### config.mk
export PLATFORM = asap7
export DESIGN_NAME = mem_access_stage_flat
export DESIGN_NICKNAME = d
export VERILOG_FILES = /design/src/rtl/mem_access_pkg.sv /design/src/rtl/mem_access_if.sv /design/src/rtl/mem_wb_reg.sv /design/src/rtl/mem_access_stage.sv /design/src/flat_wrapper.sv
export SDC_FILE = /design/constraint.sdc
export NUM_CORES = 1
export LEC_CHECK = 0
export ABC_AREA = 1
export BUFFER_PORTS_ARGS = -buffer_cell BUFx2_ASAP7_75t_R
export CAP_MARGIN = 20
export CORE_UTILIZATION = 40
export CORNER = BC
export CTS_CLUSTER_DIAMETER = 25
export DETAILED_ROUTE_END_ITERATION = 6
export GPL_TIMING_DRIVEN = 0
export PLACE_DENSITY = 0.76
export SLEW_MARGIN = 30
export SYNTH_ARGS = -nofsm -noshare
export SYNTH_HDL_FRONTEND = slang
export SYNTH_HIERARCHICAL = 1
export SYNTH_MINIMUM_KEEP_SIZE = 0
export SYNTH_SLANG_ARGS = --single-unit
### constraint.sdc
# times in ps, capacitances in fF
create_clock -name clk -period 460 [get_ports clk]
set_input_delay 92 -clock clk [delete_from_list [all_inputs] [get_ports clk]]
set_output_delay 92 -clock clk [all_outputs]
set_load 10 [all_outputs]
### src/rtl/mem_access_pkg.sv
// mem_access_pkg: shared types and constants for the MEM pipeline stage.
// Holds the access FSM state enum, the writeback mux select codes and the
// MMIO region compare used when MEM_ACCESS_MMIO_EN is defined.
package mem_access_pkg;

  typedef enum logic {
    IDLE = 1'b0,
    WAIT = 1'b1
  } state_t;

  localparam logic [1:0] WB_SEL_ALU = 2'b00;
  localparam logic [1:0] WB_SEL_MEM = 2'b01;
  localparam logic [1:0] WB_SEL_PC4 = 2'b10;

  // An address is in the MMIO region when its top nibble matches the base.
  function automatic logic in_mmio_region(input logic [31:0] addr,
                                          input logic [31:0] base);
    return addr[31:28] == base[31:28];
  endfunction

endpackage

### src/rtl/mem_access_if.sv
// mem_access_if: data-memory request/response bus between the MEM stage
// (master) and the data memory (slave).
interface mem_access_if;
  import mem_access_pkg::*;

  logic        dmem_req;
  logic        dmem_we;
  logic [31:0] dmem_addr;
  logic [31:0] dmem_wdata;
  logic        dmem_ready;
  logic        dmem_rvalid;
  logic [31:0] dmem_rdata;

  modport master (
    output dmem_req, dmem_we, dmem_addr, dmem_wdata,
    input  dmem_ready, dmem_rvalid, dmem_rdata
  );

  modport slave (
    input  dmem_req, dmem_we, dmem_addr, dmem_wdata,
    output dmem_ready, dmem_rvalid, dmem_rdata
  );

endinterface

### src/rtl/mem_wb_reg.sv
// mem_wb_reg: MEM/WB pipeline payload register. Loads the payload every
// cycle; when bubble is set only the write enable is cleared and the rest
// of the payload holds its previous value.
module mem_wb_reg
  import mem_access_pkg::*;
(
  input  logic        clk,
  input  logic        reset_n,
  input  logic        bubble,
  input  logic        in_reg_wr_en,
  input  logic [3:0]  in_wr_reg,
  input  logic [31:0] in_wr_data,
  input  logic [31:0] in_pc,
  output logic        out_reg_wr_en,
  output logic [3:0]  out_wr_reg,
  output logic [31:0] out_wr_data,
  output logic [31:0] out_pc
);

  // Payload register: full load when the stage advances, bubble otherwise.
  always_ff @(posedge clk or negedge reset_n) begin
    if (!reset_n) begin
      out_reg_wr_en <= 1'b0;
      out_wr_reg    <= 4'd0;
      out_wr_data   <= 32'd0;
      out_pc        <= 32'd0;
    end else if (bubble) begin
      out_reg_wr_en <= 1'b0;
    end else begin
      out_reg_wr_en <= in_reg_wr_en;
      out_wr_reg    <= in_wr_reg;
      out_wr_data   <= in_wr_data;
      out_pc        <= in_pc;
    end
  end

endmodule

### src/rtl/mem_access_stage.sv
// mem_access_stage: pipeline MEM stage. Runs the load/store handshake with
// the data memory, freezes upstream with mem_stall while an access is
// outstanding and feeds the MEM/WB register.
// Optional feature: define MEM_ACCESS_MMIO_EN to add the io_* ports; aligned
// accesses whose top nibble matches MMIO_BASE then bypass the data memory.
module mem_access_stage
  import mem_access_pkg::*;
#(
  parameter int TIMEOUT_CYCLES = 16
`ifdef MEM_ACCESS_MMIO_EN
  , parameter logic [31:0] MMIO_BASE = 32'hF000_0000
`endif
) (
  input  logic               clk,
  input  logic               reset_n,
  input  logic               in_reg_wr_en,
  input  logic [1:0]         in_mul_sel,
  input  logic [31:0]        in_alu_out,
  input  logic [31:0]        in_data2_out,
  input  logic [31:0]        in_pc,
  input  logic [3:0]         in_wr_reg,
  input  logic               in_is_load,
  input  logic               in_is_store,
  output logic               mem_stall,
  mem_access_if.master       dmem,
  output logic               out_reg_wr_en,
  output logic [3:0]         out_wr_reg,
  output logic [31:0]        out_wr_data,
  output logic [31:0]        out_pc,
`ifdef MEM_ACCESS_MMIO_EN
  output logic               io_wr_en,
  output logic [31:0]        io_wdata,
  input  logic [31:0]        io_rdata,
`endif
  output logic               mem_err
);

  localparam int CW = (TIMEOUT_CYCLES > 2) ? $clog2(TIMEOUT_CYCLES) : 1;
  localparam logic [CW-1:0] TO_LAST = CW'(TIMEOUT_CYCLES - 1);

  state_t        state, state_next;
  logic [CW-1:0] wait_cnt;
  logic          op, is_load, is_store, aligned, mmio_hit;
  logic          err_set, wb_en, io_wr;
  logic [31:0]   load_data, wb_data;

  assign op       = in_is_load | in_is_store;
  assign is_load  = in_is_load;
  assign is_store = in_is_store & ~in_is_load;
  assign aligned  = (in_alu_out[1:0] == 2'b00);

`ifdef MEM_ACCESS_MMIO_EN
  assign mmio_hit = in_mmio_region(in_alu_out, MMIO_BASE);
  assign io_wr_en = io_wr;
  assign io_wdata = in_data2_out;
`else
  assign mmio_hit = 1'b0;
`endif

  assign dmem.dmem_addr  = in_alu_out;
  assign dmem.dmem_wdata = in_data2_out;

  // State, wait counter (clears whenever WAIT is left) and sticky error flag.
  always_ff @(posedge clk or negedge reset_n) begin
    if (!reset_n) begin
      state    <= IDLE;
      wait_cnt <= '0;
      mem_err  <= 1'b0;
    end else begin
      state <= state_next;
      if (state == WAIT && state_next == WAIT) begin
        wait_cnt <= wait_cnt + 1'b1;
      end else begin
        wait_cnt <= '0;
      end
      if (err_set) begin
        mem_err <= 1'b1;
      end
    end
  end

  // Next state, memory handshake, stall and writeback enable/data source.
  always_comb begin
    state_next     = state;
    mem_stall      = 1'b0;
    dmem.dmem_req  = 1'b0;
    dmem.dmem_we   = 1'b0;
    wb_en          = in_reg_wr_en;
    load_data      = dmem.dmem_rdata;
    err_set        = 1'b0;
    io_wr          = 1'b0;
    case (state)
      IDLE: begin
        if (op) begin
          if (!aligned) begin
            wb_en   = 1'b0;
            err_set = 1'b1;
          end else if (mmio_hit) begin
            io_wr = is_store;
`ifdef MEM_ACCESS_MMIO_EN
            load_data = io_rdata;
`endif
          end else begin
            dmem.dmem_req = 1'b1;
            dmem.dmem_we  = is_store;
            if (!dmem.dmem_ready) begin
              mem_stall = 1'b1;
            end else if (is_load) begin
              mem_stall  = 1'b1;
              state_next = WAIT;
            end
          end
        end
      end
      WAIT: begin
        if (dmem.dmem_rvalid) begin
          state_next = IDLE;
        end else if (wait_cnt == TO_LAST) begin
          err_set    = 1'b1;
          wb_en      = 1'b0;
          state_next = IDLE;
        end else begin
          mem_stall = 1'b1;
        end
      end
      default: state_next = IDLE;
    endcase
  end

  // Writeback value selection.
  always_comb begin
    wb_data = in_alu_out;
    case (in_mul_sel)
      WB_SEL_MEM: wb_data = load_data;
      WB_SEL_PC4: wb_data = in_pc + 32'd4;
      WB_SEL_ALU: wb_data = in_alu_out;
      default:    wb_data = in_alu_out;
    endcase
  end

  mem_wb_reg u_mem_wb_reg (
    .clk          (clk),
    .reset_n      (reset_n),
    .bubble       (mem_stall),
    .in_reg_wr_en (wb_en),
    .in_wr_reg    (in_wr_reg),
    .in_wr_data   (wb_data),
    .in_pc        (in_pc),
    .out_reg_wr_en(out_reg_wr_en),
    .out_wr_reg   (out_wr_reg),
    .out_wr_data  (out_wr_data),
    .out_pc       (out_pc)
  );

endmodule

### src/flat_wrapper.sv
// flat-port wrapper written by rule: the top's interface ports become plain ports
module mem_access_stage_flat import mem_access_pkg::*;
#(
  parameter int TIMEOUT_CYCLES = 16

)
  (clk, reset_n, in_reg_wr_en, in_mul_sel, in_alu_out, in_data2_out, in_pc, in_wr_reg, in_is_load, in_is_store, mem_stall, out_reg_wr_en, out_wr_reg, out_wr_data, out_pc, mem_err, dmem_dmem_req, dmem_dmem_we, dmem_dmem_addr, dmem_dmem_wdata, dmem_dmem_ready, dmem_dmem_rvalid, dmem_dmem_rdata);
  mem_access_if dmem_i ();
  input  logic clk;
  input  logic reset_n;
  input  logic in_reg_wr_en;
  input  logic [1:0] in_mul_sel;
  input  logic [31:0] in_alu_out;
  input  logic [31:0] in_data2_out;
  input  logic [31:0] in_pc;
  input  logic [3:0] in_wr_reg;
  input  logic in_is_load;
  input  logic in_is_store;
  output logic mem_stall;
  output logic out_reg_wr_en;
  output logic [3:0] out_wr_reg;
  output logic [31:0] out_wr_data;
  output logic [31:0] out_pc;
  output logic mem_err;
  output wire logic [$bits(dmem_i.dmem_req)-1:0] dmem_dmem_req;
  output wire logic [$bits(dmem_i.dmem_we)-1:0] dmem_dmem_we;
  output wire logic [$bits(dmem_i.dmem_addr)-1:0] dmem_dmem_addr;
  output wire logic [$bits(dmem_i.dmem_wdata)-1:0] dmem_dmem_wdata;
  input wire logic [$bits(dmem_i.dmem_ready)-1:0] dmem_dmem_ready;
  input wire logic [$bits(dmem_i.dmem_rvalid)-1:0] dmem_dmem_rvalid;
  input wire logic [$bits(dmem_i.dmem_rdata)-1:0] dmem_dmem_rdata;
  assign dmem_dmem_req = dmem_i.dmem_req;
  assign dmem_dmem_we = dmem_i.dmem_we;
  assign dmem_dmem_addr = dmem_i.dmem_addr;
  assign dmem_dmem_wdata = dmem_i.dmem_wdata;
  assign dmem_i.dmem_ready = dmem_dmem_ready;
  assign dmem_i.dmem_rvalid = dmem_dmem_rvalid;
  assign dmem_i.dmem_rdata = dmem_dmem_rdata;
  mem_access_stage #(.TIMEOUT_CYCLES(TIMEOUT_CYCLES)) u_core (.clk(clk), .reset_n(reset_n), .in_reg_wr_en(in_reg_wr_en), .in_mul_sel(in_mul_sel), .in_alu_out(in_alu_out), .in_data2_out(in_data2_out), .in_pc(in_pc), .in_wr_reg(in_wr_reg), .in_is_load(in_is_load), .in_is_store(in_is_store), .mem_stall(mem_stall), .dmem(dmem_i), .out_reg_wr_en(out_reg_wr_en), .out_wr_reg(out_wr_reg), .out_wr_data(out_wr_data), .out_pc(out_pc), .mem_err(mem_err));
endmodule
### asap7_excerpts/config.mk
# Excerpt of asap7/config.mk
# The design's config.mk overrides what is set with ?=.
export DONT_USE_CELLS          = *x1p*_ASAP7* *xp*_ASAP7*
export DONT_USE_CELLS          += SDF* ICG*
export PLACE_DENSITY ?= 0.60
export MIN_ROUTING_LAYER       ?= M2
export MIN_CLK_ROUTING_LAYER   ?= M4
export MAX_ROUTING_LAYER       ?= M7
### asap7_excerpts/tech.lef
# Excerpt of asap7/lef/asap7_tech_1x_201209.lef
LAYER M2
  TYPE ROUTING ;
  DIRECTION HORIZONTAL ;
  WIDTH 0.018 ;
  PITCH 0.045 0.036 ;
END M2
LAYER M3
  TYPE ROUTING ;
  DIRECTION VERTICAL ;
  PITCH 0.036 ;
  WIDTH 0.018 ;
END M3
LAYER M4
  TYPE ROUTING ;
  DIRECTION HORIZONTAL ;
  PITCH 0.048 ;
  WIDTH 0.024 ;
END M4
LAYER M5
  TYPE ROUTING ;
  DIRECTION VERTICAL ;
  PITCH 0.048 ;
  WIDTH 0.024 ;
END M5
LAYER M6
  TYPE ROUTING ;
  DIRECTION HORIZONTAL ;
  PITCH 0.064 ;
  WIDTH 0.032 ;
END M6
LAYER M7
  TYPE ROUTING ;
  DIRECTION VERTICAL ;
  PITCH 0.064 ;
  WIDTH 0.032 ;
  TYPE ROUTING ;
  DIRECTION VERTICAL ;
END M7
# Excerpt of asap7/lef/asap7sc7p5t_28_R_1x_220121a.lef
SITE asap7sc7p5t
  CLASS CORE ;
  SIZE 0.054 BY 0.270 ;
END asap7sc7p5t
### asap7_excerpts/setRC.tcl
# Excerpt of asap7/setRC.tcl
# kohm/um and fF/um, for estimates until the routed wires are extracted.
set_layer_rc -layer M2 -resistance 4.62311E-02 -capacitance 1.84542E-01
set_layer_rc -layer M3 -resistance 3.63251E-02 -capacitance 1.53955E-01
set_layer_rc -layer M4 -resistance 2.03083E-02 -capacitance 1.89434E-01
set_layer_rc -layer M5 -resistance 1.93005E-02 -capacitance 1.71593E-01
set_layer_rc -layer M6 -resistance 1.18619E-02 -capacitance 1.76146E-01
set_layer_rc -layer M7 -resistance 1.25311E-02 -capacitance 1.47030E-01
set_wire_rc -signal -resistance 3.23151E-02 -capacitance 1.73323E-01
set_wire_rc -clock -resistance 5.13971E-02 -capacitance 1.44549E-01
### asap7_excerpts/cells.lib
/* Excerpt of the cell library that the flow read, with its values unchanged. Cells: for some kinds
   of gate, the type with the most total area after synthesis (run 1). Some cells of the worst setup
   path after layout (run 1) are included. Delay tables are given for some arcs of that path, cut to
   the rows and columns near its slews and loads. Where several tables fit an arc's edges, the
   slowest sets its delay; tables that set no delay on this path are left out. Further tables are
   examples, with their first few index points only. All files have the units and conditions of the
   first. Other cells, attributes and tables are omitted. */
/* asap7/lib/NLDM/asap7sc7p5t_AO_RVT_FF_nldm_211120.lib.gz */
library (asap7sc7p5t_AO_RVT_FF_nldm_211120) {
  delay_model : table_lookup;
  capacitive_load_unit (1,ff);
  leakage_power_unit : "1pW";
  time_unit : "1ps";
  voltage_unit : "1V";
  input_threshold_pct_fall : 50;
  input_threshold_pct_rise : 50;
  nom_temperature : 0;
  nom_voltage : 0.77;
  output_threshold_pct_fall : 50;
  output_threshold_pct_rise : 50;
  slew_lower_threshold_pct_fall : 10;
  slew_lower_threshold_pct_rise : 10;
  slew_upper_threshold_pct_fall : 90;
  slew_upper_threshold_pct_rise : 90;
  operating_conditions (PVT_0P77V_0C) {
    process : 1;
    temperature : 0;
    voltage : 0.77;
  }
  lu_table_template (delay_template_7x7_x1) {
    variable_1 : input_net_transition;
    variable_2 : total_output_net_capacitance;
  }
  cell (AO21x1_ASAP7_75t_R) {
    area : 0.08748;
    pin (Y) {
      direction : output;
      function : "(A1 * A2) + (B)";
      max_capacitance : 46.08;
      timing () {
        related_pin : "B";
        timing_sense : positive_unate;
        timing_type : combinational;
        when : "(!A1 * A2)";
        cell_rise (delay_template_7x7_x1) {
          index_1 ("5, 10, 20");
          index_2 ("2.88, 5.76, 11.52");
          values ( \
            "16.3956, 24.0208, 39.1377", \
            "17.8686, 25.4949, 40.6422", \
            "20.0729, 27.7224, 42.8609" \
          );
        }
      }
    }
    pin (A1) {
      direction : input;
      capacitance : 0.620008;
      rise_capacitance : 0.620008;
      fall_capacitance : 0.611597;
    }
    pin (A2) {
      direction : input;
      capacitance : 0.634173;
      rise_capacitance : 0.634173;
      fall_capacitance : 0.634001;
    }
    pin (B) {
      direction : input;
      capacitance : 0.634463;
      rise_capacitance : 0.626818;
      fall_capacitance : 0.634463;
    }
  }
}
/* asap7/lib/NLDM/asap7sc7p5t_INVBUF_RVT_FF_nldm_220122.lib.gz */
library (asap7sc7p5t_INVBUF_RVT_FF_nldm_211120) {
  lu_table_template (delay_template_7x7_x1) {
    variable_1 : input_net_transition;
    variable_2 : total_output_net_capacitance;
  }
  cell (BUFx2_ASAP7_75t_R) {
    area : 0.0729;
    pin (Y) {
      direction : output;
      function : "A";
      max_capacitance : 92.16;
      timing () {
        related_pin : "A";
        timing_sense : positive_unate;
        timing_type : combinational;
        cell_rise (delay_template_7x7_x1) {
          index_1 ("20, 40, 80");
          index_2 ("5.76, 11.52");
          values ( \
            "23.4934, 31.2509", \
            "27.2907, 35.1222", \
            "32.3042, 40.0777" \
          );
        }
      }
    }
    pin (A) {
      direction : input;
      capacitance : 0.577042;
      rise_capacitance : 0.577042;
      fall_capacitance : 0.576706;
    }
  }
}
/* asap7/lib/NLDM/asap7sc7p5t_SIMPLE_RVT_FF_nldm_211120.lib.gz */
library (asap7sc7p5t_SIMPLE_RVT_FF_nldm_250407) {
  lu_table_template (delay_template_7x7) {
    variable_1 : input_net_transition;
    variable_2 : total_output_net_capacitance;
  }
  cell (AND2x2_ASAP7_75t_R) {
    area : 0.08748;
    cell_leakage_power : 91.3895;
    leakage_power () {
      value : 91.3895;
    }
    pin (Y) {
      direction : output;
      function : "(A * B)";
      max_capacitance : 92.16;
      timing () {
        related_pin : "A";
        timing_sense : positive_unate;
        timing_type : combinational;
        cell_rise (delay_template_7x7) {
          index_1 ("10, 20, 40");
          index_2 ("1.44, 2.88, 5.76");
          values ( \
            "15.6383, 18.1461, 22.4705", \
            "17.3846, 19.9057, 24.2429", \
            "19.8962, 22.4671, 26.8813" \
          );
        }
      }
    }
    pin (A) {
      direction : input;
      capacitance : 0.565527;
      rise_capacitance : 0.565527;
      fall_capacitance : 0.554236;
    }
    pin (B) {
      direction : input;
      capacitance : 0.577011;
      rise_capacitance : 0.576139;
      fall_capacitance : 0.577011;
    }
  }
  cell (NAND2x1_ASAP7_75t_R) {
    area : 0.08748;
    pin (Y) {
      direction : output;
      function : "(!A) + (!B)";
      max_capacitance : 46.08;
      timing () {
        related_pin : "B";
        timing_sense : negative_unate;
        timing_type : combinational;
        cell_rise (delay_template_7x7) {
          index_1 ("10, 20");
          index_2 ("1.44, 2.88");
          values ( \
            "9.91639, 13.8902", \
            "12.84, 17.2648" \
          );
        }
      }
    }
    pin (A) {
      direction : input;
      capacitance : 1.07898;
      rise_capacitance : 1.07898;
      fall_capacitance : 1.04531;
    }
    pin (B) {
      direction : input;
      capacitance : 1.08055;
      rise_capacitance : 1.07894;
      fall_capacitance : 1.08055;
    }
  }
  cell (NOR2x1_ASAP7_75t_R) {
    area : 0.08748;
    cell_leakage_power : 45.8729;
    leakage_power () {
      value : 45.8729;
    }
    pin (Y) {
      direction : output;
      function : "(!A * !B)";
      max_capacitance : 46.08;
    }
    pin (A) {
      direction : input;
      capacitance : 1.08944;
      rise_capacitance : 1.05275;
      fall_capacitance : 1.08944;
    }
    pin (B) {
      direction : input;
      capacitance : 1.10419;
      rise_capacitance : 1.10419;
      fall_capacitance : 1.10223;
    }
  }
}
/* asap7/lib/NLDM/asap7sc7p5t_SEQ_RVT_FF_nldm_220123.lib */
library (asap7sc7p5t_SEQ_RVT_FF_nldm_220123) {
  lu_table_template (delay_template_7x7) {
    variable_1 : input_net_transition;
    variable_2 : total_output_net_capacitance;
  }
  power_lut_template (passive_power_template_7x1) {
    variable_1 : input_transition_time;
  }
  cell (DFFASRHQNx1_ASAP7_75t_R) {
    area : 0.37908;
    leakage_power () {
      value : 190.671;
    }
    pin (QN) {
      direction : output;
      function : "IQN";
      max_capacitance : 46.08;
      timing () {
        related_pin : "CLK";
        timing_sense : non_unate;
        timing_type : rising_edge;
        cell_rise (delay_template_7x7) {
          index_1 ("10, 20");
          index_2 ("2.88, 5.76");
          values ( \
            "47.8334, 57.5094", \
            "50.5411, 60.2201" \
          );
        }
      }
    }
    pin (CLK) {
      direction : input;
      capacitance : 0.503152;
      rise_capacitance : 0.503152;
      fall_capacitance : 0.502958;
      internal_power () {
        when : "(!D * !RESETN * !SETN * !QN)";
        rise_power (passive_power_template_7x1) {
          index_1 ("5, 10");
          values ( \
            "0.3345, 0.32966" \
          );
        }
      }
    }
    pin (D) {
      direction : input;
      capacitance : 0.623429;
      rise_capacitance : 0.623429;
      fall_capacitance : 0.620511;
    }
    pin (RESETN) {
      direction : input;
      capacitance : 0.802909;
      rise_capacitance : 0.802909;
      fall_capacitance : 0.800303;
    }
    pin (SETN) {
      direction : input;
      capacitance : 1.16446;
      rise_capacitance : 1.16211;
      fall_capacitance : 1.16446;
    }
    ff (IQN,IQNN) {
      clear : "!SETN";
      clocked_on : "CLK";
      next_state : "!D";
      preset : "!RESETN";
    }
  }
}
Word-level counts from Yosys, hierarchy flattened. Index checks and enable logic that the tools add are counted.

Mux-type cells: 30. $add $sub $neg: 2. Reductions and logical operators: 2. Bitwise logic cells: 4. Equality and inequality tests: 3.

Operator list (number): $pmux W32 S2 (1); $add A32 B3 Y32 const B (1); $mux W1 (24); $pmux W1 S2 (4); $add A4 B1 Y4 const B (1); $eq A4 B4 Y1 const B (1); $mux W4 (1); $eq A2 B1 Y1 const B (1); $eq A2 B2 Y1 const B (1); $logic_not A2 Y1 (1); $not A1 Y1 (2); $and A1 B1 Y1 (1); $logic_and A1 B1 Y1 (1); $or A1 B1 Y1 (1).

Bits in registers: 75. Word-level logic and storage cells: 48. Bits of input ports: 141.

Logic depth before layout (Yosys ltp). Gate-level depths: netlist (run 1).

Depth in word-level cells: 7. Mapped depth: 9.

Modules after synthesis. The synthesis (run 1) kept the hierarchy.

Modules (own cells, without submodules): mem_wb_reg (times used 1, area each 53.057 um^2, cells each 360); mem_access_stage (times used 1, area each 33.592 um^2, cells each 358).

Worst setup path after synthesis (run 1). OpenSTA, ideal clock, no wires.

Path kind: input port to output port. Start: input port in_is_load. End: output port mem_stall. Required time: 368.0 ps. Arrival: 203.8 ps. Setup slack: 164.2 ps. Stages on the path: 3. Path buffers: 0. Cells stage by stage: OA21x2 AND3x1 AO21x1.

Word-level cells in the longest chain between the ends: 5. Elaborated cells on any way between the ends: 6.

RTL lines: start, declared (RTL line flat_wrapper.sv:17) `input logic in_is_load;`; $mux W1 (RTL line mem_access_stage.sv:108) `end else if (is_load) begin`; $mux W1 (RTL line mem_access_stage.sv:106) `if (!dmem.dmem_ready) begin`; $mux W1 (RTL line mem_access_stage.sv:95) `if (!aligned) begin`; $mux W1 (*) (RTL line mem_access_stage.sv:94) `if (op) begin`; $pmux W1 S2 (*) (RTL line mem_access_stage.sv:92) `case (state)`; end, declared (RTL line flat_wrapper.sv:19) `output logic mem_stall;`.

Mark *: on every way between the ends. The rest lies on a longest branch, timed or not.

Worst setup path in the final report (run 1).
Start: register u_core.wait_cnt[0]. End: output port mem_stall.

Word-level cells in the longest chain between the ends: 4.

RTL lines: start, declared (RTL line mem_access_stage.sv:42) `logic [CW-1:0] wait_cnt;`; start signal, assigned (RTL line mem_access_stage.sv:72) `wait_cnt <= wait_cnt + 1'b1;`; $eq A4 B4 Y1 (RTL line mem_access_stage.sv:118) `end else if (wait_cnt == TO_LAST) begin`; $mux W1 (RTL line mem_access_stage.sv:118); $mux W1 (RTL line mem_access_stage.sv:116) `if (dmem.dmem_rvalid) begin`; $pmux W1 S2 (RTL line mem_access_stage.sv:92).

Every way passes these cells.

Cells and area after synthesis (run 1), for the excerpt's cell types.
Instances and area: DFFASRHQNx1 (number 75, area 28.431 um^2); NOR2x1 (number 115, area 10.060 um^2); AND2x2 (number 81, area 7.086 um^2); BUFx2 (number 72, area 5.249 um^2); NAND2x1 (number 59, area 5.161 um^2); AO21x1 (number 15, area 1.312 um^2); other types (21) (number 301, area 29.350 um^2); all cells (number 718, area 86.649 um^2).

Worst setup path after layout (run 1), arc by arc. Extracted parasitics: loads include the wires, and delays are computed at the effective capacitance, not at the whole load.

Path kind: flip-flop to output port. Launch clock arrival: 48.2 ps.

Arcs: DFFASRHQNx1 (pins CLK to QN, edge in and out rise to rise, input wire delay 0.0 ps, input slew 17.9 ps, fanout 3, load capacitance 3.09 fF, arc delay 50.6 ps); NOR2x1 (pins A to Y, edge in and out rise to fall, input wire delay 0.2 ps, input slew 28.9 ps, fanout 2, load capacitance 1.54 fF, arc delay 15.0 ps); AND2x2 (pins A to Y, edge in and out fall to fall, input wire delay 0.1 ps, input slew 16.4 ps, fanout 3, load capacitance 2.86 fF, arc delay 20.7 ps); NAND2x1 (pins B to Y, edge in and out fall to rise, input wire delay 0.2 ps, input slew 10.9 ps, fanout 3, load capacitance 1.87 fF, arc delay 11.3 ps); AND2x2 (pins A to Y, edge in and out rise to rise, input wire delay 0.1 ps, input slew 17.1 ps, fanout 2, load capacitance 1.38 fF, arc delay 16.7 ps); AO21x1 (pins B to Y, edge in and out rise to rise, input wire delay 0.1 ps, input slew 8.8 ps, fanout 3, load capacitance 3.71 fF, arc delay 19.4 ps); BUFx2 (pins A to Y, edge in and out rise to rise, input wire delay 0.4 ps, input slew 25.7 ps, fanout 1, load capacitance 10.33 fF, arc delay 29.7 ps).

Arrival: 214.6 ps. Required time: 368.0 ps. Setup slack: 153.4 ps.

==> qor.csv, run 1 <==
metric;value;unit
status;complete, no violations;
fin_cells;1161;
fin_crit;306.6;ps
final_area;112.9;sq um
wl_m3;967;um
tightest_slew;113.4;ps
synth_top_area_cell;DFFASRHQNx1;
placed_cells_incl_taps;1145;
wl;2124;um
peakVddDrop;1867;uV
yosys-top-cells-count;119 x INVx1, 115 x NOR2x1, 81 x AND2x2;
clock_sinks;75;
netlist.area_leader.share;32.81;%
reg2reg_to;u_core/u_mem_wb_reg/out_wr_data[1];
grt_start_max_net_pins;42;
crit_slowest_cell;DFFASRHQNx1;
final_max_slew_viol_count;0;
critPathArrivalTime;215;ps
yosys_warnings;34;
slew_headroom;64.57;%
root_buffer;BUFx4;
gp_congestion;0.5555;
grt_busiest_layer;M2;
cts_buffers;9;
worst_path_most_repeated_cell;AND2x2;
syn_avg_cell_area;0.1207;sq um
place_area;111.2;sq um
cpPeakStageDelay;51;ps
drt-m2-wl;789;um
syn-instance-count;718;
rsz0062_at_grt;no;
vias_per_cell;5.824;
holdPathEnd;u_core/mem_err;
coreArea;214.2;sq um
hold_ws;37.59;ps
clk_pin_slew;18;ps
ys_async_sr_fraction;100.0;%
initialDrtViolationCount;111;
worstPathCellList;NOR2x1 > AND2x2 > NAND2x1 > AND2x2 > AO21x1 > BUFx2;
port_buffers;245;
maxCapViolations;0;
synth_xor_xnor_area_share;2.036;%
synth_seq_cells;75;
p_leak;61.43;nW
r2r-start;u_core/wait_cnt[0];
ys_top_cells_by_area;DFFASRHQNx1 33%, NOR2x1 12%, NOR2x2 11%, AND2x2 8.2%, BUFx2 6.1%;
setup_tns;0;ps
hp-class;reg -> reg;
postSynth.topFlopCell;DFFASRHQNx1;
clkLatencyLatePin;48;ps
synth_compound_area_share;11.74;%
diodes;0;
io_pins;278;
drc;0;
holdCritStartpoint;u_core/mem_err;
grt_pass1_vias;6732;
gr-usage-m3;17.66;%
grt_remaining_overflow;0;
start_util;40.46;%
synth_cell_types;27;
setup_viol;0;
synthAdderAreaFrac;0;%
cp-end-kind;primary output;
power_density;7414;nW/um^2
drt_pass1_iterations;4;
htree_levels;3;
yosys.area_share.simple;38.55;%
critPathKind;reg -> out;
skew;3.359;ps
nNetsFinal;1189;
wl_per_cell;1.829;um
fillers;1243;
layout-drive-gt1-share;48.91;%
syn_area;86.65;sq um
worstPathRequired;368;ps
holdPathStages;1;
grt_pass1_wl;3284;um
grtUsagem2;19.86;%
cp_max_fo;3;
dpl.hpwl;1788;um
ant_nets;0;
vias;6762;
die_y;16.72;um
cts_resized;0;
synth_most_common_cell;INVx1;
cts_hold_buf;0;
max_freq;3.261;GHz
wl_m4;231;um
clk_path_buf_depth;2;
postCtsSetupBuffers;0;
tritoncts;built;
syn_to_final_growth;30.27;%
seq_area_frac_synth;32.81;%
grt_use_m4;4.370;%
fin_crit_sh;66.66;%
synth_comb_area_leader;simple AND/OR/NAND/NOR gates;
reg2reg_setup_slack;239;ps
hold_violations;0;
dieWidth;16.72;um
critPathLaunchType;register;
final_util;52.71;%
track_usage;9.311;%
reg_top3;u_core/u_mem_wb_reg/out_pc (32), u_core/u_mem_wb_reg/out_wr_data (32);
dieArea;279.5;sq um
rows;54;
worstRegToRegCells;9;
-- critical path, delay by kind of cell (launching register included) --
kind / cells / cell delay [ps]
and+or+nand+nor: 4 / 64
buffers and inverters: 1 / 30
AOI/OAI and AO/OA: 1 / 19
DFF: 1 / 51
-- per-layer routing --
| layer | share of wire (%) | up-vias |
|---|---|---|
| M1 | - | 2670 |
| M2 | 37 | 3485 |
| M3 | 46 | 443 |
| M4 | 11 | 164 |
| M5 | 6.4 | 0 |
| M6 | 0 | 0 |
| M7 | 0 | - |
-- layout by cell type (no fill, tap or decap), drive strengths merged, types with 2 or more instances in the layout --
cell,n
AO221,4
AO21,15
OAI21,29
NOR2,179
INV,120
AND3,11
XNOR2,3
OR2,2
AND2,82
AO22,28
AOI21,6
XOR2,8
OA21,4
BUF,349
TIEHI,75
NAND2,61
DFFASRHQN,75
-- layout make-up --
class                   instances  area, sq um  share of cell area (%)
well taps                     108        3.149                   2.790
clock inverters                 1      0.07290                 0.06458
clock buffers                  15        1.618                   1.434
multi-input cells             434        45.34                   40.17
plain buffers                  88        7.582                   6.717
tie cells                      75        3.281                   2.906
inverters                     119        5.205                   4.611
repair buffers                246        18.20                   16.12
flip-flops and latches         75        28.43                   25.19
-- stage by stage --
stage	worst slack (ps)	power, mW
6_report	153.4	0.8368
4_1_cts	150.7	0.8427
5_1_grt	143.1	0.8629
2_1_floorplan	164.2	0.5745
3_5_place_dp	170.4	0.6755
3_3_place_gp	171.1	0.6727
-- worst max-delay path by stage --
stage,from,end,slack (ps),depth (start not counted)
floorplan,in_is_load,mem_stall,164,3
global placement,in_is_load,mem_stall,171,5
detailed placement,in_is_load,mem_stall,170,5
CTS,u_core/wait_cnt[0],mem_stall,151,6
global route,u_core/wait_cnt[0],mem_stall,143,6
finish,u_core/wait_cnt[0],mem_stall,153,6
-- where the power goes --
part | switching, mW | internal, mW | leakage (nW)
combinational | 0.275 | 0.140 | 51.3
clock | 0.0860 | 0.0830 | 1.29
sequential | 0.0164 | 0.236 | 8.89
total | 0.378 | 0.459 | 61.4
-- cells by family after synthesis --
family / Yosys count
other: 2
buffers and inverters: 207
flip-flops: 75
XOR/XNOR: 11
AO/OA/AOI/OAI: 87
AND/OR/NAND/NOR: 336
Power figures use the tool's default switching activity.
==> inputs of run 2 (changes only) <==
ABC_AREA = 0   (was 1)
PLACE_DENSITY = 0.78   (was 0.76)
clock period = 284 ps   (was 460 ps; I/O delays follow)
==> qor.csv, run 2 <==
metric;value;unit
fin_crit;277.5;ps
multiInputGateArea;36.68;sq um
setup_viol;0;
rows;50;
synth_top_area_cell;DFFASRHQNx1;
dieWidth;15.82;um
die_y;15.82;um
clk_path_buf_depth;2;
layout-drive-gt1-share;57.29;%
cts_buffers;9;
initialDrtViolationCount;113;
critPathKind;reg -> out;
clock_sinks;75;
peakVddDrop;3559;uV
yosys_warnings;34;
worstRegToRegCells;7;
final_common_cell;BUFx2;
syn_avg_cell_area;0.1251;sq um
drt_pass1_iterations;3;
grt_start_max_net_pins;42;
synth_most_common_cell;AND2x2;
track_usage;10.98;%
grt_pass1_wl;3397;um
max_freq;3.604;GHz
syn_area;76.44;sq um
power_density;12620;nW/um^2
fin_cells;1046;
maxCapViolations;0;
grt_pass1_vias;6546;
cp-end-kind;primary output;
tightest_slew;102.9;ps
dieArea;250.4;sq um
yosys-top-cells-count;105 x AND2x2, 91 x AO21x1, 85 x BUFx2;
port_buffers;244;
worstPathRequired;227;ps
synth_seq_cells;75;
nNetsFinal;1082;
netSwitchingPower;0.5721;mW
tritoncts;built;
hp-class;in -> async;
synth_cell_types;37;
syn_to_final_growth;34.12;%
ant_nets;0;
netlist.area_leader.share;37.19;%
p_seq_share;29.7;%
htree_levels;3;
p_comb_share;48.5;%
grt_remaining_overflow;0;
skew;3.782;ps
ys_top_cells_by_area;DFFASRHQNx1 37%, AND2x2 12%, AO21x1 10%, BUFx2 8.1%, INVx1 4.5%;
setup_tns;0;ps
io_pins;278;
mostFrequentLayoutCells;327 x BUFx2, 105 x AND2x2, 91 x AO21x1;
rsz0062_at_grt;no;
seqCellArea;28.43;sq um
drc;0;
gp_congestion;0.5582;
ys_async_sr_fraction;100.0;%
clkLatencyLatePin;49;ps
wl;2290;um
root_buffer;BUFx4;
slew_headroom;67.83;%
status;complete, no violations;
cp_max_fo;7;
start_util;41.12;%
hold_violations;0;
intPower;0.7215;mW
fillers;1074;
seq_area_frac_synth;37.19;%
cts_hold_buf;0;
diodes;0;
p_sw_share;44.22;%
hold_ws;10.39;ps
coreArea;185.9;sq um
vias;6812;
final_max_slew_viol_count;0;
p_total;1.294;mW
syn-instance-count;611;
critPathArrivalTime;221;ps
wl_per_cell;2.189;um
critPathLaunchType;register;
fin_crit_sh;97.71;%
dpl.hpwl;1838;um
p_leak;54.81;nW
vias_per_cell;6.512;
reg_top3;u_core/u_mem_wb_reg/out_pc (32), u_core/u_mem_wb_reg/out_wr_data (32);
postSynth.topFlopCell;DFFASRHQNx1;
placed_cells_incl_taps;1029;
p_clk_share;21.8;%
clk_pin_slew;20;ps
run 2: cell types whose count changed in the layout (fill, tap and decap cells not counted), sizes merged, moves of 7 or more:
cell,delta
AND2,+24
OAI21,-28
XOR2,+13
AO21,+96
INV,-35
AND3,+9
AO222,+13
AO22,-17
OA211,+7
AND4,+16
NAND2,-46
NOR2,-173
run 2: stage by stage:
step / setup slack (ps) / area, sq um / util [%]
after floorplan: 20.16 / 79.64 / -
after global placement: 18.51 / 100.3 / 53.98
after detailed placement: 17.80 / 100.7 / 54.16
after CTS: 3.027 / 102.4 / 55.11
after global routing: 0.7548 / 102.5 / 55.15
final: 6.514 / 102.5 / 55.15
run 2: worst max-delay path: stages (launching register included):
cell         delay [ps]
DFFASRHQNx1          52
OR3x1                30
OR2x2                23
AO22x2               33
BUFx3                29
run 2: worst paths after layout:
path | startpoint | to | slack (ps)
hold reg to reg | u_core/mem_err | u_core/mem_err | 38
min in group clk | in_wr_reg[2] | u_core/u_mem_wb_reg/out_wr_reg[2] | 17
hold / removal | reset_n | u_core/u_mem_wb_reg/out_wr_data[5] | 10
setup reg to reg | u_core/wait_cnt[1] | u_core/u_mem_wb_reg/out_wr_data[26] | 53
max in group asynchronous | reset_n | u_core/u_mem_wb_reg/out_pc[30] | 205
setup / recovery | u_core/wait_cnt[1] | mem_stall | 7
run 2: final cells by class:
| cell class | instances | share of cell area (%) |
|---|---|---|
| Clock buffer | 11 | 1.294 |
| Timing Repair Buffer | 246 | 17.78 |
| Sequential cell | 75 | 27.73 |
| Multi-Input combinational cell | 359 | 35.78 |
| Clock inverter | 5 | 0.3982 |
| Tie cell | 75 | 3.200 |
| Buffer | 95 | 7.523 |
| Inverter | 80 | 3.456 |
| Tap cell | 100 | 2.844 |
run 2: repair_timing:
action,CTS,global route
setup buffers,0,1
setup endpoints to repair,1,1
gates resized for setup,2,0
run 2: cell families (layout without fill, tap and decap cells):
| kind of cell | count (synthesis) | count (layout) | synth area share, % |
|---|---|---|---|
| AOI/OAI and AO/OA | 158 | 158 | 21.48 |
| DFF | 75 | 75 | 37.19 |
| other | 2 | 75 | 0.1144 |
| and+or+nand+nor | 175 | 175 | 20.92 |
| xor gates and xnor gates | 26 | 26 | 5.569 |
| buffers and inverters | 175 | 437 | 14.72 |
run 2: routing by layer:
metal | GRT usage, % | vias to the layer above | wire [um]
M3 | 20.40 | 566 | 995
M7 | 0 | - | 0
M5 | 5.767 | 2 | 209
M6 | 0 | 0 | 0
M2 | 24.13 | 3544 | 805
M1 | - | 2528 | -
M4 | 3.943 | 172 | 280
run 2: power by group through the flow:
stage | logic, mW | registers, mW | clock network [mW]
3_3_place_gp | 0.622 | 0.394 | 0
3_5_place_dp | 0.627 | 0.394 | 0
6_report | 0.627 | 0.384 | 0.282
4_1_cts | 0.629 | 0.385 | 0.283
2_1_floorplan | 0.465 | 0.392 | 0
5_1_grt | 0.647 | 0.386 | 0.295
==> inputs of run 3 (changes only) <==
--- a/config.mk
+++ b/config.mk
@@ -15,4 +15,5 @@
 export GPL_TIMING_DRIVEN = 0
 export PLACE_DENSITY = 0.78
+export SETUP_SLACK_MARGIN = 20.0
 export SLEW_MARGIN = 30
 export SYNTH_ARGS = -nofsm -noshare
==> constraint.sdc (replaced) <==
# times in ps, capacitances in fF
create_clock -name clk -period 284 [get_ports clk]
set_input_delay 71 -clock clk [delete_from_list [all_inputs] [get_ports clk]]
set_output_delay 71 -clock clk [all_outputs]
set_load 10 [all_outputs]
==> qor.csv, run 3 (synthesized netlist as in run 2, its figures left out) <==
metric;value;unit
dpl.hpwl;1828;um
grt_start_max_net_pins;44;
grt_remaining_overflow;0;
cts_buffers;9;
gp_congestion;0.5690;
final_common_cell;BUFx2;
fin_crit_sh;90.61;%
die_y;15.82;um
clk_path_buf_depth;2;
crit_slowest_cell;DFFASRHQNx1;
hp-class;in -> async;
place_ws;9.889;ps
rows;50;
worstPathRequired;213;ps
skew;2.777;ps
nNetsFinal;1086;
dieArea;250.4;sq um
grt_pass1_wl;3323;um
worstRegToRegCells;8;
seqCellArea;28.43;sq um
start_util;41.12;%
wl_per_cell;2.150;um
port_buffers;244;
critPathLaunchType;register;
mostFrequentLayoutCells;331 x BUFx2, 105 x AND2x2, 91 x AO21x1;
diodes;0;
reg_top3;u_core/u_mem_wb_reg/out_pc (32), u_core/u_mem_wb_reg/out_wr_data (32);
wl_m3;996;um
power_density;12510;nW/um^2
tightest_slew;102.3;ps
initialDrtViolationCount;126;
worstPathCellList;OR3x1 > OR2x2 > AO22x2 > BUFx6f;
vias_per_cell;6.550;
tritoncts;built;
vias;6878;
reg2reg_setup_slack;53;ps
status;complete, no violations;
p_leak;55.36;nW
syn_to_final_growth;34.60;%
path_depth;4;
coreArea;185.9;sq um
ant_nets;0;
setup_ws;26.68;ps
setup_tns;0;ps
reg2reg_to;u_core/u_mem_wb_reg/out_wr_data[26];
final_max_slew_viol_count;0;
io_pins;278;
max_freq;3.886;GHz
cp-end-kind;primary output;
critPathCapture;mem_stall;
multiInputGateArea;36.68;sq um
slew_headroom;68.03;%
clkLatencyLatePin;47;ps
grt_pass1_vias;6506;
drt_pass1_iterations;4;
drc;0;
htree_levels;3;
wl_m4;278;um
fillers;1075;
critPathArrivalTime;186;ps
wl;2258;um
rsz0062_at_grt;no;
maxCapViolations;0;
layout-drive-gt1-share;57.47;%
cpPeakStageDelay;46;ps
dieWidth;15.82;um
drt-m2-wl;791;um
peakVddDrop;3577;uV
hold_violations;0;
fin_crit;257.3;ps
cp_num_buf_inv;1;
cp_max_fo;4;
cp-startpoint;u_core/wait_cnt[1];
cts_hold_buf;0;
track_usage;10.76;%
critPathKind;reg -> out;
setup_viol;0;
r2r-start;u_core/wait_cnt[1];
clock_sinks;75;
clk_pin_slew;19;ps
root_buffer;BUFx4;
path_delay_family;simple AND/OR/NAND/NOR gates;
run 3: cell types whose count changed in the layout (fill, tap and decap cells not counted):
cell    previous run  this run
BUFx2            327       331
INVx3              3         1
BUFx3              7        10
INVx4              2         1
INVx5              1         0
BUFx6f             1         2
run 3: worst register-to-register path, stage delays in order, from the launching register on:
cell and delay, ps:
DFFASRHQNx1 46, OR3x1 28, OR2x2 22, AO22x2 24, BUFx3 23, INVx4 14
BUFx4f 20, BUFx4f 22, AO21x2 18
run 3: report_power, final:
| group | switching, mW | total [mW] | internal, mW |
|---|---|---|---|
| registers | 0.0139 | 0.385 | 0.371 |
| clock network | 0.140 | 0.274 | 0.135 |
| logic | 0.401 | 0.628 | 0.227 |
run 3: worst min-delay path by stage:
stage | startpoint | end | cells past startpoint
after floorplan | u_core/mem_err | u_core/mem_err | 1
after global placement | u_core/mem_err | u_core/mem_err | 1
after detailed placement | u_core/mem_err | u_core/mem_err | 1
after CTS | reset_n | u_core/u_mem_wb_reg/out_pc[6] | 1
after global routing | reset_n | u_core/u_mem_wb_reg/out_pc[6] | 1
final | reset_n | u_core/u_mem_wb_reg/out_pc[6] | 1
run 3: area by class of cell:
| cell class | count | share of cell area [%] |
|---|---|---|
| flip-flops and latches | 75 | 27.63 |
| repair buffers | 250 | 18.11 |
| clock buffers | 15 | 1.573 |
| inverters | 80 | 3.443 |
| tie cells | 75 | 3.188 |
| well taps | 100 | 2.834 |
| clock inverters | 1 | 0.07085 |
| plain buffers | 95 | 7.496 |
| multi-input cells | 359 | 35.65 |
run 3: routing by layer:
| metal | track usage (%) | up-vias | share of wire [%] |
|---|---|---|---|
| M5 | 5.122 | 2 | 8.5 |
| M4 | 4.246 | 187 | 12 |
| M2 | 23.35 | 3604 | 35 |
| M1 | - | 2537 | - |
| M3 | 20.36 | 548 | 44 |
| M7 | 0 | - | 0 |
| M6 | 0 | 0 | 0 |
run 3: timing repair:
item,CTS,global route
endpoints found under the setup margin,1,1
pin swaps,0,1
endpoints found under the hold margin,0,0
resized for setup,2,1
setup buffers,4,1
run 3: per-stage QoR:
| step | util [%] | hold slack [ps] | total power, mW | area [sq um] | instances |
|---|---|---|---|---|---|
| detailed placement | 54.16 | 37.72 | 1.020 | 100.7 | 1029 |
| floorplan | - | 35.96 | 0.8572 | 79.65 | 684 |
| CTS | 55.29 | 28.66 | 1.289 | 102.8 | 1049 |
| finish | 55.35 | 24.73 | 1.287 | 102.9 | 1050 |
| global placement | 53.98 | 37.81 | 1.015 | 100.4 | 1028 |
| global route | 55.35 | 23.78 | 1.320 | 102.9 | 1050 |
